### src/rtl/booth_controller_if.sv
// Handshake and datapath-control bundle for booth_controller.
// master = controller side, slave = system/datapath side.
interface booth_controller_if #(
    parameter int NB = 4
);
    localparam int SW = $clog2(NB) + 1;

    logic          start;
    logic          ready;
    logic          busy;
    logic          done;
    logic [NB-1:0] q_obs;
    logic          load;
    logic          arithmetic;
    logic          shift;
    logic [SW-1:0] shmnt;

    modport master (
        input  start, q_obs,
        output ready, busy, done, load, arithmetic, shift, shmnt
    );

    modport slave (
        output start, q_obs,
        input  ready, busy, done, load, arithmetic, shift, shmnt
    );
endinterface

### src/rtl/booth_controller.sv
// Radix-2 Booth multiplier control FSM with a shadow copy of the Booth LSB.
// Define BOOTH_SKIP_EN to shift across runs of equal multiplier bits in one step.
module booth_controller #(
    parameter int NB = 4
) (
    input  logic               clk,
    input  logic               rst,
    booth_controller_if.master bus
);
    localparam int CW = $clog2(NB) + 1;

    typedef enum logic [2:0] {
        S_IDLE,
        S_LOAD,
        S_EVAL,
        S_ARITH,
        S_SHIFT,
        S_DONE
    } state_t;

    state_t        r_state;
    state_t        w_next;
    logic [CW-1:0] r_cnt;
    logic          r_lsb;
    logic [CW-1:0] w_k;
    logic [NB-1:0] w_q_sh;
    logic          w_new_lsb;

`ifdef BOOTH_SKIP_EN
    logic [CW-1:0] w_run;
    logic          w_stop;

    // Run length of equal bits starting at Q[0], never past the bits still owed.
    always_comb begin
        w_run  = CW'(1);
        w_stop = 1'b0;
        for (int i = 1; i < NB; i++) begin
            if (!w_stop && (bus.q_obs[i] == bus.q_obs[i-1])) begin
                w_run = w_run + CW'(1);
            end else begin
                w_stop = 1'b1;
            end
        end
        w_k = (w_run > r_cnt) ? r_cnt : w_run;
    end
`else
    assign w_k = CW'(1);
`endif

    // The bit that lands in the Booth LSB after an arithmetic shift by k is Q[k-1].
    assign w_q_sh    = bus.q_obs >> (w_k - CW'(1));
    assign w_new_lsb = w_q_sh[0];

    always_ff @(posedge clk) begin
        if (rst) begin
            r_state <= S_IDLE;
            r_cnt   <= '0;
            r_lsb   <= 1'b0;
        end else begin
            // NOTE: non-blocking assignments keep every register sampling pre-edge values.
            r_state <= w_next;
            case (r_state)
                S_LOAD: begin
                    r_cnt <= CW'(NB);
                    r_lsb <= 1'b0;
                end
                S_SHIFT: begin
                    r_cnt <= r_cnt - w_k;
                    r_lsb <= w_new_lsb;
                end
                default: ;
            endcase
        end
    end

    always_comb begin
        // NOTE: every output gets a default first so no path through the case infers a latch.
        w_next         = r_state;
        bus.ready      = 1'b0;
        bus.busy       = 1'b1;
        bus.done       = 1'b0;
        bus.load       = 1'b0;
        bus.arithmetic = 1'b0;
        bus.shift      = 1'b0;
        bus.shmnt      = '0;
        case (r_state)
            S_IDLE: begin
                bus.ready = 1'b1;
                bus.busy  = 1'b0;
                if (bus.start) w_next = S_LOAD;
            end
            S_LOAD: begin
                bus.load = 1'b1;
                w_next   = S_EVAL;
            end
            S_EVAL: begin
                w_next = (bus.q_obs[0] ^ r_lsb) ? S_ARITH : S_SHIFT;
            end
            S_ARITH: begin
                bus.arithmetic = 1'b1;
                w_next         = S_SHIFT;
            end
            S_SHIFT: begin
                bus.shift = 1'b1;
                bus.shmnt = w_k;
                w_next    = (r_cnt == w_k) ? S_DONE : S_EVAL;
            end
            S_DONE: begin
                bus.done = 1'b1;
                w_next   = S_IDLE;
            end
            default: w_next = S_IDLE;
        endcase
    end
endmodule

### src/flat_wrapper.sv
// flat-port wrapper written by rule: the top's interface ports become plain ports
module booth_controller_flat 
#(
    parameter int NB = 4
)
  (clk, rst, bus_start, bus_q_obs, bus_ready, bus_busy, bus_done, bus_load, bus_arithmetic, bus_shift, bus_shmnt);
  booth_controller_if #(.NB(NB)) bus_i ();
  input  logic clk;
  input  logic rst;
  input wire logic [$bits(bus_i.start)-1:0] bus_start;
  input wire logic [$bits(bus_i.q_obs)-1:0] bus_q_obs;
  output wire logic [$bits(bus_i.ready)-1:0] bus_ready;
  output wire logic [$bits(bus_i.busy)-1:0] bus_busy;
  output wire logic [$bits(bus_i.done)-1:0] bus_done;
  output wire logic [$bits(bus_i.load)-1:0] bus_load;
  output wire logic [$bits(bus_i.arithmetic)-1:0] bus_arithmetic;
  output wire logic [$bits(bus_i.shift)-1:0] bus_shift;
  output wire logic [$bits(bus_i.shmnt)-1:0] bus_shmnt;
  assign bus_i.start = bus_start;
  assign bus_i.q_obs = bus_q_obs;
  assign bus_ready = bus_i.ready;
  assign bus_busy = bus_i.busy;
  assign bus_done = bus_i.done;
  assign bus_load = bus_i.load;
  assign bus_arithmetic = bus_i.arithmetic;
  assign bus_shift = bus_i.shift;
  assign bus_shmnt = bus_i.shmnt;
  booth_controller #(.NB(NB)) u_core (.clk(clk), .rst(rst), .bus(bus_i));
endmodule
### config.mk
export PLATFORM = asap7
export DESIGN_NAME = booth_controller_flat
export DESIGN_NICKNAME = d
export VERILOG_FILES = /design/src/rtl/booth_controller_if.sv /design/src/rtl/booth_controller.sv /design/src/flat_wrapper.sv
export SDC_FILE = /design/constraint.sdc
export NUM_CORES = 1
export LEC_CHECK = 0
export ABC_AREA = 1
export BUFFER_PORTS_ARGS = -buffer_cell BUFx2_ASAP7_75t_R
export CAP_MARGIN = 20
export CORE_AREA = 1 1 5.1 5.3
export CORNER = WC
export DETAILED_ROUTE_END_ITERATION = 7
export DIE_AREA = 0 0 6.1 6.3
export HOLD_SLACK_MARGIN = 2.0
export MAX_ROUTING_LAYER = M5
export PLACE_DENSITY = 0.76
export SKIP_LAST_GASP = 1
export SYNTH_ARGS = -nofsm -noshare
export SYNTH_HDL_FRONTEND = slang
export SYNTH_SLANG_ARGS = --single-unit
### constraint.sdc
# times in ps, capacitances in fF
create_clock -name clk -period 590 [get_ports clk]
set_input_delay 0 -clock clk [delete_from_list [all_inputs] [get_ports clk]]
set_output_delay 0 -clock clk [all_outputs]
set_load 5 [all_outputs]
==> results.ini, run 1 <==
[floorplan]
die-width_um=6.10
dieArea_sq_um=38.4
die_y_um=6.30
start_util_pct=44.3
placementRows=15
core_sq_um=16.4
io_pins=16

[cts]
cts_tree=built
htree_levels=1
cts_hold_buf=4
cts_buffers=3
clock_latency_ps=55
cts_resized=0
clk_path_buf_depth=2
clk_pin_slew_ps=24
clockRootBuffer=BUFx2
postCtsSetupRepairBufs=0
cts_sinks=7

[synth]
syn-cell-area_sq_um=7.26
synth.distinct_cells=21
yosys_register_bits=7
async_flop_share_pct=0
yosys_warnings=1
syn_inst=59
ys_seq_area_share_pct=28.1
ys.flop_type=DFFHQNx1
syn_area_per_cell_sq_um=0.123

[worst_setup_path]
timing.rr.end=u_core.r_cnt[0]
end_kind=output pin
worstPathArrival_ps=331
worstSetupPathType=reg2out
required_ps=590
cp_slowest_cell=DFFHQNx1
worstPathCellList=INVx3 > NAND3x2 > INVx4 > BUFx2
ff2ff_setup_slack_ps=288
path_max_fanout=6
critPathLaunchType=flop
timing.rr.start=u_core.r_state[0]
reg2reg_depth=5
slowest_delay_ps=120

[routing]
drc_errors=0
drtPass1Iterations=2
wl_um=103
vias=480
drtIter0Drc=9
drt.antenna.violating_nets=0
vias_per_cell=4.57
routedWlPerCell_um=0.981

[min_path]
hold_path_class=in2reg
min_to=u_core.r_state[0]
min_path_cells=5
hold_start=rst

[finish]
mostFrequentLayoutCells=19 x BUFx2, 7 x NAND2x1, 7 x INVx1, 7 x DFFHQNx1, 6 x AOI21x1
fin_area_sq_um=9.27
diodes=0
final_common_cell=BUFx2
syn_to_final_growth_pct=27.7
fin_util_pct=56.5
drive_above_1_share_pct=44.0
nets=83

[placement]
portBuffers=10
placed_cell_area_sq_um=8.62
dp_hpwl_um=87.1
gp_congestion=0.493

[power]
vdd.ir_drop.worst_uv=1260
p_per_area_nw_per_um2=4880
p_leak_nw=110

[flow_run]
max_cap_violations=0

[global_route]
grt_util_all_layers_pct=5.28
grt_pass1_wl_um=191
grt_max_degree=7
grt-ovfl-total=0
grt_pass1_vias=505

[timing]
finalHoldViolations=0
clock.fmax_ghz=3.02
setup_viol=0
tightest_slew_ps=112
finClkSkew_ps=2.91
maxSlewHeadroom_pct=64.9
fin_crit_sh_pct=56.2
period_needed_ps=331
rsz0062_at_grt=false
setup_tns_ps=0
drv_slew=0

[status]
status=complete, no violations

==> cells in the mapped netlist (3+ instances only) <==
cell	n	area, sq um
NAND3x1	3	0.481
DFFHQNx1	7	2.04
BUFx2	4	0.292
AOI21x1	6	0.700
NOR2x1	3	0.262
NAND2x1	7	0.612
INVx1	7	0.306
AO21x1	3	0.262
OAI21x1	3	0.350
==> metrics by stage <==
step           instances  worst slack, ps  power [mW]  hold WS [ps]
6_report             105              259      0.0452          12.1
5_1_grt              105              245      0.0471          10.1
4_1_cts              104              257      0.0456          2.69
3_5_place_dp          96              282      0.0359          36.0
3_3_place_gp          96              282      0.0358          36.2
2_1_floorplan         60              287      0.0328          9.52
==> how the worst max path moves through the flow <==
stage | from | end | slack (ps) | depth (start not counted)
after floorplan | u_core.r_state[2] | u_core.r_cnt[2] | 287 | 5
after CTS | u_core.r_state[2] | bus_shift | 257 | 4
after global routing | u_core.r_state[2] | bus_shift | 245 | 4
final | u_core.r_state[2] | bus_shift | 259 | 4
after detailed placement | u_core.r_state[0] | u_core.r_cnt[0] | 282 | 5
after global placement | u_core.r_state[0] | u_core.r_cnt[0] | 282 | 5
==> sequential cells by signal, indices dropped and copies added (netlist names) <==
register / count
u_core.r_lsb: 1
u_core.r_cnt: 3
u_core.r_state: 3
==> critical path, delay by kind of cell, from the launching register on <==
family                 cells  cell delay [ps]
buffers and inverters      3              109
flip-flops                 1              120
AND/OR/NAND/NOR            1               45
==> where the power goes <==
group | internal (mW) | total [mW] | switching [mW]
clock | 0.00530 | 0.00946 | 0.00415
combinational | 0.00720 | 0.0192 | 0.0119
sequential | 0.0137 | 0.0166 | 0.00285
total | 0.0262 | 0.0452 | 0.0189
==> kinds of logic after synthesis <==
logic type / after synthesis / share of synthesized area [%]
buf+inv: 15 / 12.0
flops: 7 / 28.1
other cells: 1 / 0.602
compound gates: 13 / 19.5
xor+xnor: 1 / 2.21
simple gates: 22 / 37.6
==> area by class of cell <==
type / instances / area, sq um
clock buffers: 4 / 0.292
fillers: 87 / 7.13
inverters: 11 / 0.583
multi-input cells: 36 / 4.30
flip-flops and latches: 7 / 2.04
well taps: 30 / 0.875
tie cells: 2 / 0.0875
repair buffers: 15 / 1.09
==> metal layers <==
| metal | global-route usage (%) | wire length (um) |
|---|---|---|
| M2 | 7.79 | 39 |
| M3 | 7.00 | 47 |
| M4 | 2.06 | 10 |
| M5 | 3.37 | 5 |
| M6 | - | 0 |
| M7 | - | 0 |
(Power assumes the default switching activity.)
==> run 2, diff against run 1 <==
clock period = 320 ps   (was 590 ps; I/O delays follow)
==> run 2 against run 1 <==
Net effect: via count up 2.7%; sequential share of layout area down 1.4 points; die area unchanged; highest routed layer unchanged; final cell count up 6.7%; clock-buffer cell count unchanged; total power up 93%; cell area up 7.4%; clock skew up 0.23 ps; critical endpoint is now bus_ready.
==> results.ini, run 2 (synthesis results as in run 1) <==
[status]
status=complete, no violations  ; unchanged

[worst_setup_path]
worstPathArrival_ps=307  ; was 331 ps
path_max_fanout=5  ; was 6
slowest_delay_ps=121  ; was 120 ps
cp_slowest_cell=DFFHQNx2  ; was DFFHQNx1
crit_buf_inv=2  ; was 3
critPathLaunchType=flop  ; unchanged
timing.rr.start=u_core.r_state[1]  ; was u_core.r_state[0]
end_kind=output pin  ; unchanged
reg2reg_depth=5  ; unchanged
crit_start=u_core.r_state[1]  ; was u_core.r_state[2]
cp_top_family=flip-flops  ; unchanged
ff2ff_setup_slack_ps=15  ; was 288 ps
worstSetupPathType=reg2out  ; unchanged
worstPathCellList=AND2x4 > NAND2x1 > INVx1 > BUFx2  ; was INVx3 > NAND3x2 > INVx4 > BUFx2
timing.rr.end=u_core.r_cnt[0]  ; unchanged
required_ps=320  ; was 590 ps

[cts]
clock_latency_ps=55  ; about the same
cts_sinks=7  ; unchanged
htree_levels=1  ; unchanged
clockRootBuffer=BUFx2  ; unchanged
clk_path_buf_depth=2  ; unchanged
cts_buffers=3  ; unchanged
cts_tree=built  ; unchanged
clk_pin_slew_ps=22  ; was 24 ps

[routing]
routedWlPerCell_um=1.00  ; was 0.981 um
vias_per_cell=4.40  ; was 4.57
dr.max_layer_used=M5  ; unchanged
wl_m2_um=40  ; was 39 um
vias=493  ; was 480
drtIter0Drc=4  ; was 9
route.m4.wl_um=13  ; was 10 um
drtPass1Iterations=2  ; unchanged
wl_m3_um=55  ; was 47 um
drc_errors=0  ; unchanged
drt.antenna.violating_nets=0  ; unchanged
wl_um=112  ; was 103 um

[power]
p_leak_nw=126  ; was 110 nW
p_per_area_nw_per_um2=8760  ; was 4880 nW/um^2
vdd.ir_drop.worst_uv=2720  ; was 1260 uV
power_mw=0.0872  ; was 0.0452 mW

[finish]
drive_above_1_share_pct=50.0  ; was 44.0%
diodes=0  ; unchanged
nets=90  ; was 83
top_regs=u_core.r_cnt x3, u_core.r_state x3, u_core.r_lsb x1  ; unchanged
syn_to_final_growth_pct=37.1  ; was 27.7%
final_common_cell=BUFx2  ; unchanged
mostFrequentLayoutCells=23 x BUFx2, 7 x NAND2x1, 7 x INVx1  ; was 19 x BUFx2, 7 x NAND2x1, 7 x INVx1, 7 x DFFHQNx1, 6 x AOI21x1
final_cells=112  ; was 105

[timing]
finalHoldViolations=0  ; unchanged
clock.fmax_ghz=3.26
drv_slew=0  ; unchanged
period_needed_ps=307
setup_tns_ps=0  ; unchanged
whs_ps=11.7  ; was 12.1 ps
fin_ws_ps=12.9  ; was 259 ps
setup_viol=0  ; unchanged
rsz0062_at_grt=false  ; unchanged
tightest_slew_ps=73.8  ; was 112 ps
fin_crit_sh_pct=96.0
finClkSkew_ps=3.14  ; was 2.91 ps
maxSlewHeadroom_pct=76.9  ; was 64.9%

[placement]
dp_hpwl_um=91.3  ; was 87.1 um
placed_cells=98  ; was 96
place_ws_ps=22.1  ; was 282 ps
gp_congestion=0.501  ; was 0.493
portBuffers=10  ; unchanged

[floorplan]
die-width_um=6.10  ; unchanged
dieArea_sq_um=38.4  ; unchanged
io_pins=16  ; unchanged
placementRows=15  ; unchanged
die_y_um=6.30  ; unchanged
start_util_pct=44.3  ; unchanged
core_sq_um=16.4  ; unchanged

[min_path]
hold_start=rst  ; unchanged
hold_path_class=in2reg  ; unchanged
min_to=u_core.r_state[0]  ; unchanged
min_path_cells=5  ; unchanged

[global_route]
grt_pass1_vias=522  ; was 505
grt_max_degree=7  ; unchanged
grt-ovfl-total=0  ; unchanged
grt_pass1_wl_um=193  ; was 191 um
grt_util_all_layers_pct=5.28  ; about the same

[flow_run]
max_cap_violations=0  ; unchanged

run 2: report_power, final:
| group | switching [mW] | internal, mW | total [mW] | leakage, nW |
|---|---|---|---|---|
| combinational | 0.0245 | 0.0164 | 0.0410 | 103 |
| clock | 0.00716 | 0.00976 | 0.0169 | 3.77 |
| sequential | 0.00382 | 0.0255 | 0.0293 | 19.0 |
| total | 0.0355 | 0.0516 | 0.0872 | 126 |
run 2: worst max path at each step:
| stage | endpoint | slack [ps] | cells after the start |
|---|---|---|---|
| 5_1_grt | bus_ready | 2 | 4 |
| 4_1_cts | bus_shmnt[0] | 1 | 4 |
| 6_report | bus_ready | 13 | 4 |
| 3_3_place_gp | u_core.r_cnt[0] | 23 | 4 |
| 3_5_place_dp | u_core.r_cnt[0] | 22 | 4 |
| 2_1_floorplan | u_core.r_cnt[2] | 17 | 5 |
run 2: area by class of cell:
class                           count  area, sq um
Tie cell                            2       0.0875
Multi-Input combinational cell     36         4.30
Timing Repair Buffer               22         1.76
Inverter                           11        0.583
Sequential cell                     7         2.06
Fill cell                          91         6.44
Clock buffer                        4        0.292
Tap cell                           30        0.875
run 2: metal layers:
layer / vias up / GRT usage [%]
M1: 221 / -
M2: 247 / 6.97
M3: 18 / 8.22
M4: 7 / 3.56
M5: 0 / 1.20
M6: 0 / -
M7: - / -
run 2: stage by stage:
stage	area, sq um	util (%)
6_report	9.96	60.7
5_1_grt	9.96	60.7
2_1_floorplan	7.30	-
3_3_place_gp	8.76	53.4
4_1_cts	9.58	58.4
3_5_place_dp	8.76	53.4
run 2: repair_timing:
action / 4_1_cts / 5_1_grt
setup buffers: 1 / 4
pin swaps: 1 / 1
hold buffers: 5 / 0
hold endpoints to repair: 5 / 0
gates resized for setup: 1 / 0
endpoints found under the setup margin: 4 / 2
run 2: tightest hold or removal path: stages:
cell and delay [ps]:
BUFx2 19, BUFx2 27, INVx1 17, OAI21x1 13, AOI21x1 11
==> run 3, diff against run 2 <==
ABC_AREA = default   (was 1)
PLACE_DENSITY = 0.73   (was 0.76)
==> run 3 against run 2 <==
Net effect: final cell count fell by 7.1%; worst setup slack improved by 1.4 ps; clock-buffer cell count unchanged; combinational power decreased by 46%.
==> results.ini, run 3 <==
[placement]
dp_hpwl_um=90.7  ; was 91.3 um
portBuffers=10  ; unchanged
gp_congestion=0.527  ; was 0.501
place_ws_ps=32.4  ; was 22.1 ps

[timing]
drv_slew=0  ; unchanged
maxSlewHeadroom_pct=71.3  ; was 76.9%
setup_viol=0  ; unchanged
setup_tns_ps=0  ; unchanged
rsz0062_at_grt=false  ; unchanged
tightest_slew_ps=91.7  ; was 73.8 ps
fin_ws_ps=14.3  ; was 12.9 ps
fin_crit_sh_pct=95.5  ; was 96.0%
period_needed_ps=306  ; was 307 ps
clock.fmax_ghz=3.27  ; was 3.26 GHz
finClkSkew_ps=3.64  ; was 3.14 ps
finalHoldViolations=0  ; unchanged
whs_ps=9.67  ; was 11.7 ps

[worst_setup_path]
slowest_delay_ps=111  ; was 121 ps
critPathLaunchType=flop  ; unchanged
worstPathArrival_ps=306  ; was 307 ps
worstPathCellList=INVx1 > BUFx2 > AND3x1 > BUFx3  ; was AND2x4 > NAND2x1 > INVx1 > BUFx2
crit_buf_inv=3  ; was 2
required_ps=320  ; about the same
cp_top_family=flip-flops  ; unchanged
end_kind=output pin  ; unchanged
cp_slowest_cell=DFFHQNx1  ; was DFFHQNx2
path_max_fanout=6  ; was 5
worstSetupPathType=reg2out  ; unchanged

[synth]
synth_comb_area_leader=simple AND/OR/NAND/NOR gates  ; unchanged
yosys_warnings=1  ; unchanged
yosysTopAreaCellShare_pct=30.1  ; was 28.1%
async_flop_share_pct=0  ; unchanged
synth_common_cells=8 x INVx1, 7 x DFFHQNx1, 5 x AND3x1, 5 x AO21x1, 4 x OR3x1  ; was 7 x DFFHQNx1, 7 x INVx1, 7 x NAND2x1, 6 x AOI21x1, 4 x BUFx2
ys_seq_area_share_pct=30.1  ; was 28.1%
syn_area_per_cell_sq_um=0.119  ; was 0.123 sq um
syn_inst=57  ; was 59
synthAdderAreaFrac_pct=0  ; unchanged
yosys_register_bits=7  ; unchanged
synthTopCellsByArea=DFFHQNx1 30%, AND3x1 6.5%, AO21x1 6.5%  ; was DFFHQNx1 28%, AOI21x1 9.6%, NAND2x1 8.4%
synth_compound_area_share_pct=20.6  ; was 19.5%
yosysMostFrequentCell=INVx1
synth-xor-area-share_pct=4.73  ; was 2.21%
yosysTopAreaCell=DFFHQNx1  ; unchanged
ys.flop_type=DFFHQNx1  ; unchanged
yosys.area_share.simple_pct=27.5  ; was 37.6%
syn-cell-area_sq_um=6.78  ; was 7.26 sq um
synth.distinct_cells=22  ; was 21

[routing]
drtPass1Iterations=3  ; was 2
routedWlPerCell_um=1.12  ; was 1.00 um
drt.antenna.violating_nets=0  ; unchanged
vias_per_cell=5.07  ; was 4.40
drc_errors=0  ; unchanged
drtIter0Drc=1  ; was 4
vias=527  ; was 493
wl_um=116  ; was 112 um

[cts]
clock_latency_ps=55  ; about the same
clk_pin_slew_ps=23  ; was 22 ps
clockRootBuffer=BUFx2  ; unchanged
cts_sinks=7  ; unchanged
cts_tree=built  ; unchanged
htree_levels=1  ; unchanged
clk_path_buf_depth=2  ; unchanged
cts_buffers=3  ; unchanged

[global_route]
grt_pass1_vias=492  ; was 522
grt_pass1_wl_um=199  ; was 193 um
grt_util_all_layers_pct=5.43  ; was 5.28%
grt_max_degree=9  ; was 7
grt-ovfl-total=0  ; unchanged

[finish]
top_regs=u_core.r_cnt x3, u_core.r_state x3, u_core.r_lsb x1  ; unchanged
drive_above_1_share_pct=44.6  ; was 50.0%
mostFrequentLayoutCells=21 x BUFx2, 8 x INVx1, 7 x DFFHQNx1  ; was 23 x BUFx2, 7 x NAND2x1, 7 x INVx1
diodes=0  ; unchanged
syn_to_final_growth_pct=27.7  ; was 37.1%
nets=82  ; was 90
final_common_cell=BUFx2  ; unchanged

[floorplan]
start_util_pct=41.3  ; was 44.3%
core_sq_um=16.4  ; unchanged
dieArea_sq_um=38.4  ; unchanged
io_pins=16  ; unchanged
placementRows=15  ; unchanged
die_y_um=6.30  ; unchanged
die-width_um=6.10  ; unchanged

[min_path]
hold_path_class=in2reg  ; unchanged

[power]
seq_power_share_pct=38.8  ; was 33.6%
p_leak_nw=112  ; was 126 nW
switchingPower_mw=0.0222  ; was 0.0355 mW
comb_power_share_pct=34.2  ; was 47.0%
p_int_mw=0.0420  ; was 0.0516 mW
power_mw=0.0643  ; was 0.0872 mW
vdd.ir_drop.worst_uv=1600  ; was 2720 uV
p_per_area_nw_per_um2=7420  ; was 8760 nW/um^2
switching_share_pct=34.6  ; was 40.7%
clkPwrFrac_pct=27.0  ; was 19.4%

[status]
status=complete, no violations  ; unchanged

[flow_run]
max_cap_violations=0  ; unchanged

run 3: cell count changes after synthesis, sizes merged, moves of 3 or more:
cell,previous run,this run
OR3,0,4
NOR2,5,1
NAND2,7,4
NAND3,5,0
AOI21,6,2
OAI21,3,0
AND3,1,5
run 3: logic make-up after synthesis:
kind of cell	after synthesis
simple gates	19
flops	7
other cells	1
compound gates	13
buf+inv	15
xor+xnor	2
run 3: path summary, 6_finish.rpt:
kind	start	slack, ps	depth (start not counted)	to
worst max-delay path	u_core.r_state[1]	14	4	bus_arithmetic
worst min-delay path	bus_q_obs[0]	10	3	u_core.r_lsb
worst max register to register	u_core.r_state[2]	36	4	u_core.r_state[2]
worst min register to register	u_core.r_cnt[2]	91	1	u_core.r_cnt[2]
run 3: area by class of cell:
type	count	area, sq um
Tie cell	2	0.0875
Tap cell	30	0.875
Sequential cell	7	2.04
Inverter	9	0.452
Multi-Input combinational cell	34	3.59
Fill cell	84	7.74
Timing Repair Buffer	18	1.33
Clock buffer	4	0.292
run 3: layer usage:
metal	GRT usage (%)	vias to the layer above	wire [um]
M1	-	216	-
M3	7.00	31	51
M7	-	-	0
M4	2.41	10	12
M2	9.52	270	48
M6	-	0	0
M5	1.85	0	3
run 3: power by group through the flow:
stage	Clock [mW]	Sequential [mW]	Combinational [mW]
6_report	0.0174	0.0250	0.0220
2_1_floorplan	0	0.0252	0.0196
3_3_place_gp	0	0.0258	0.0207
3_5_place_dp	0	0.0258	0.0209
5_1_grt	0.0186	0.0251	0.0229
4_1_cts	0.0176	0.0251	0.0214
run 3: repair_timing:
item                                   in CTS  in global routing
endpoints found under the hold margin       4                  0
hold buffers                                2                  0
setup buffers                               0                  1
resized for setup                           0                  1
setup endpoints to repair                   0                  4
run 3: stage by stage:
step                      std cells  util, %  instance area [sq um]
after floorplan                  58        -                   6.82
after global placement           97     49.6                   8.14
after detailed placement         97     49.6                   8.14
after CTS                       103     52.3                   8.57
after global routing            104     52.8                   8.66
final                           104     52.8                   8.66
run 3: worst reg2reg max path, stage by stage (launching register included):
cell and delay [ps]:
DFFHQNx1 104, BUFx2 55, NOR2x2 32, AO32x1 48, AND2x4 30
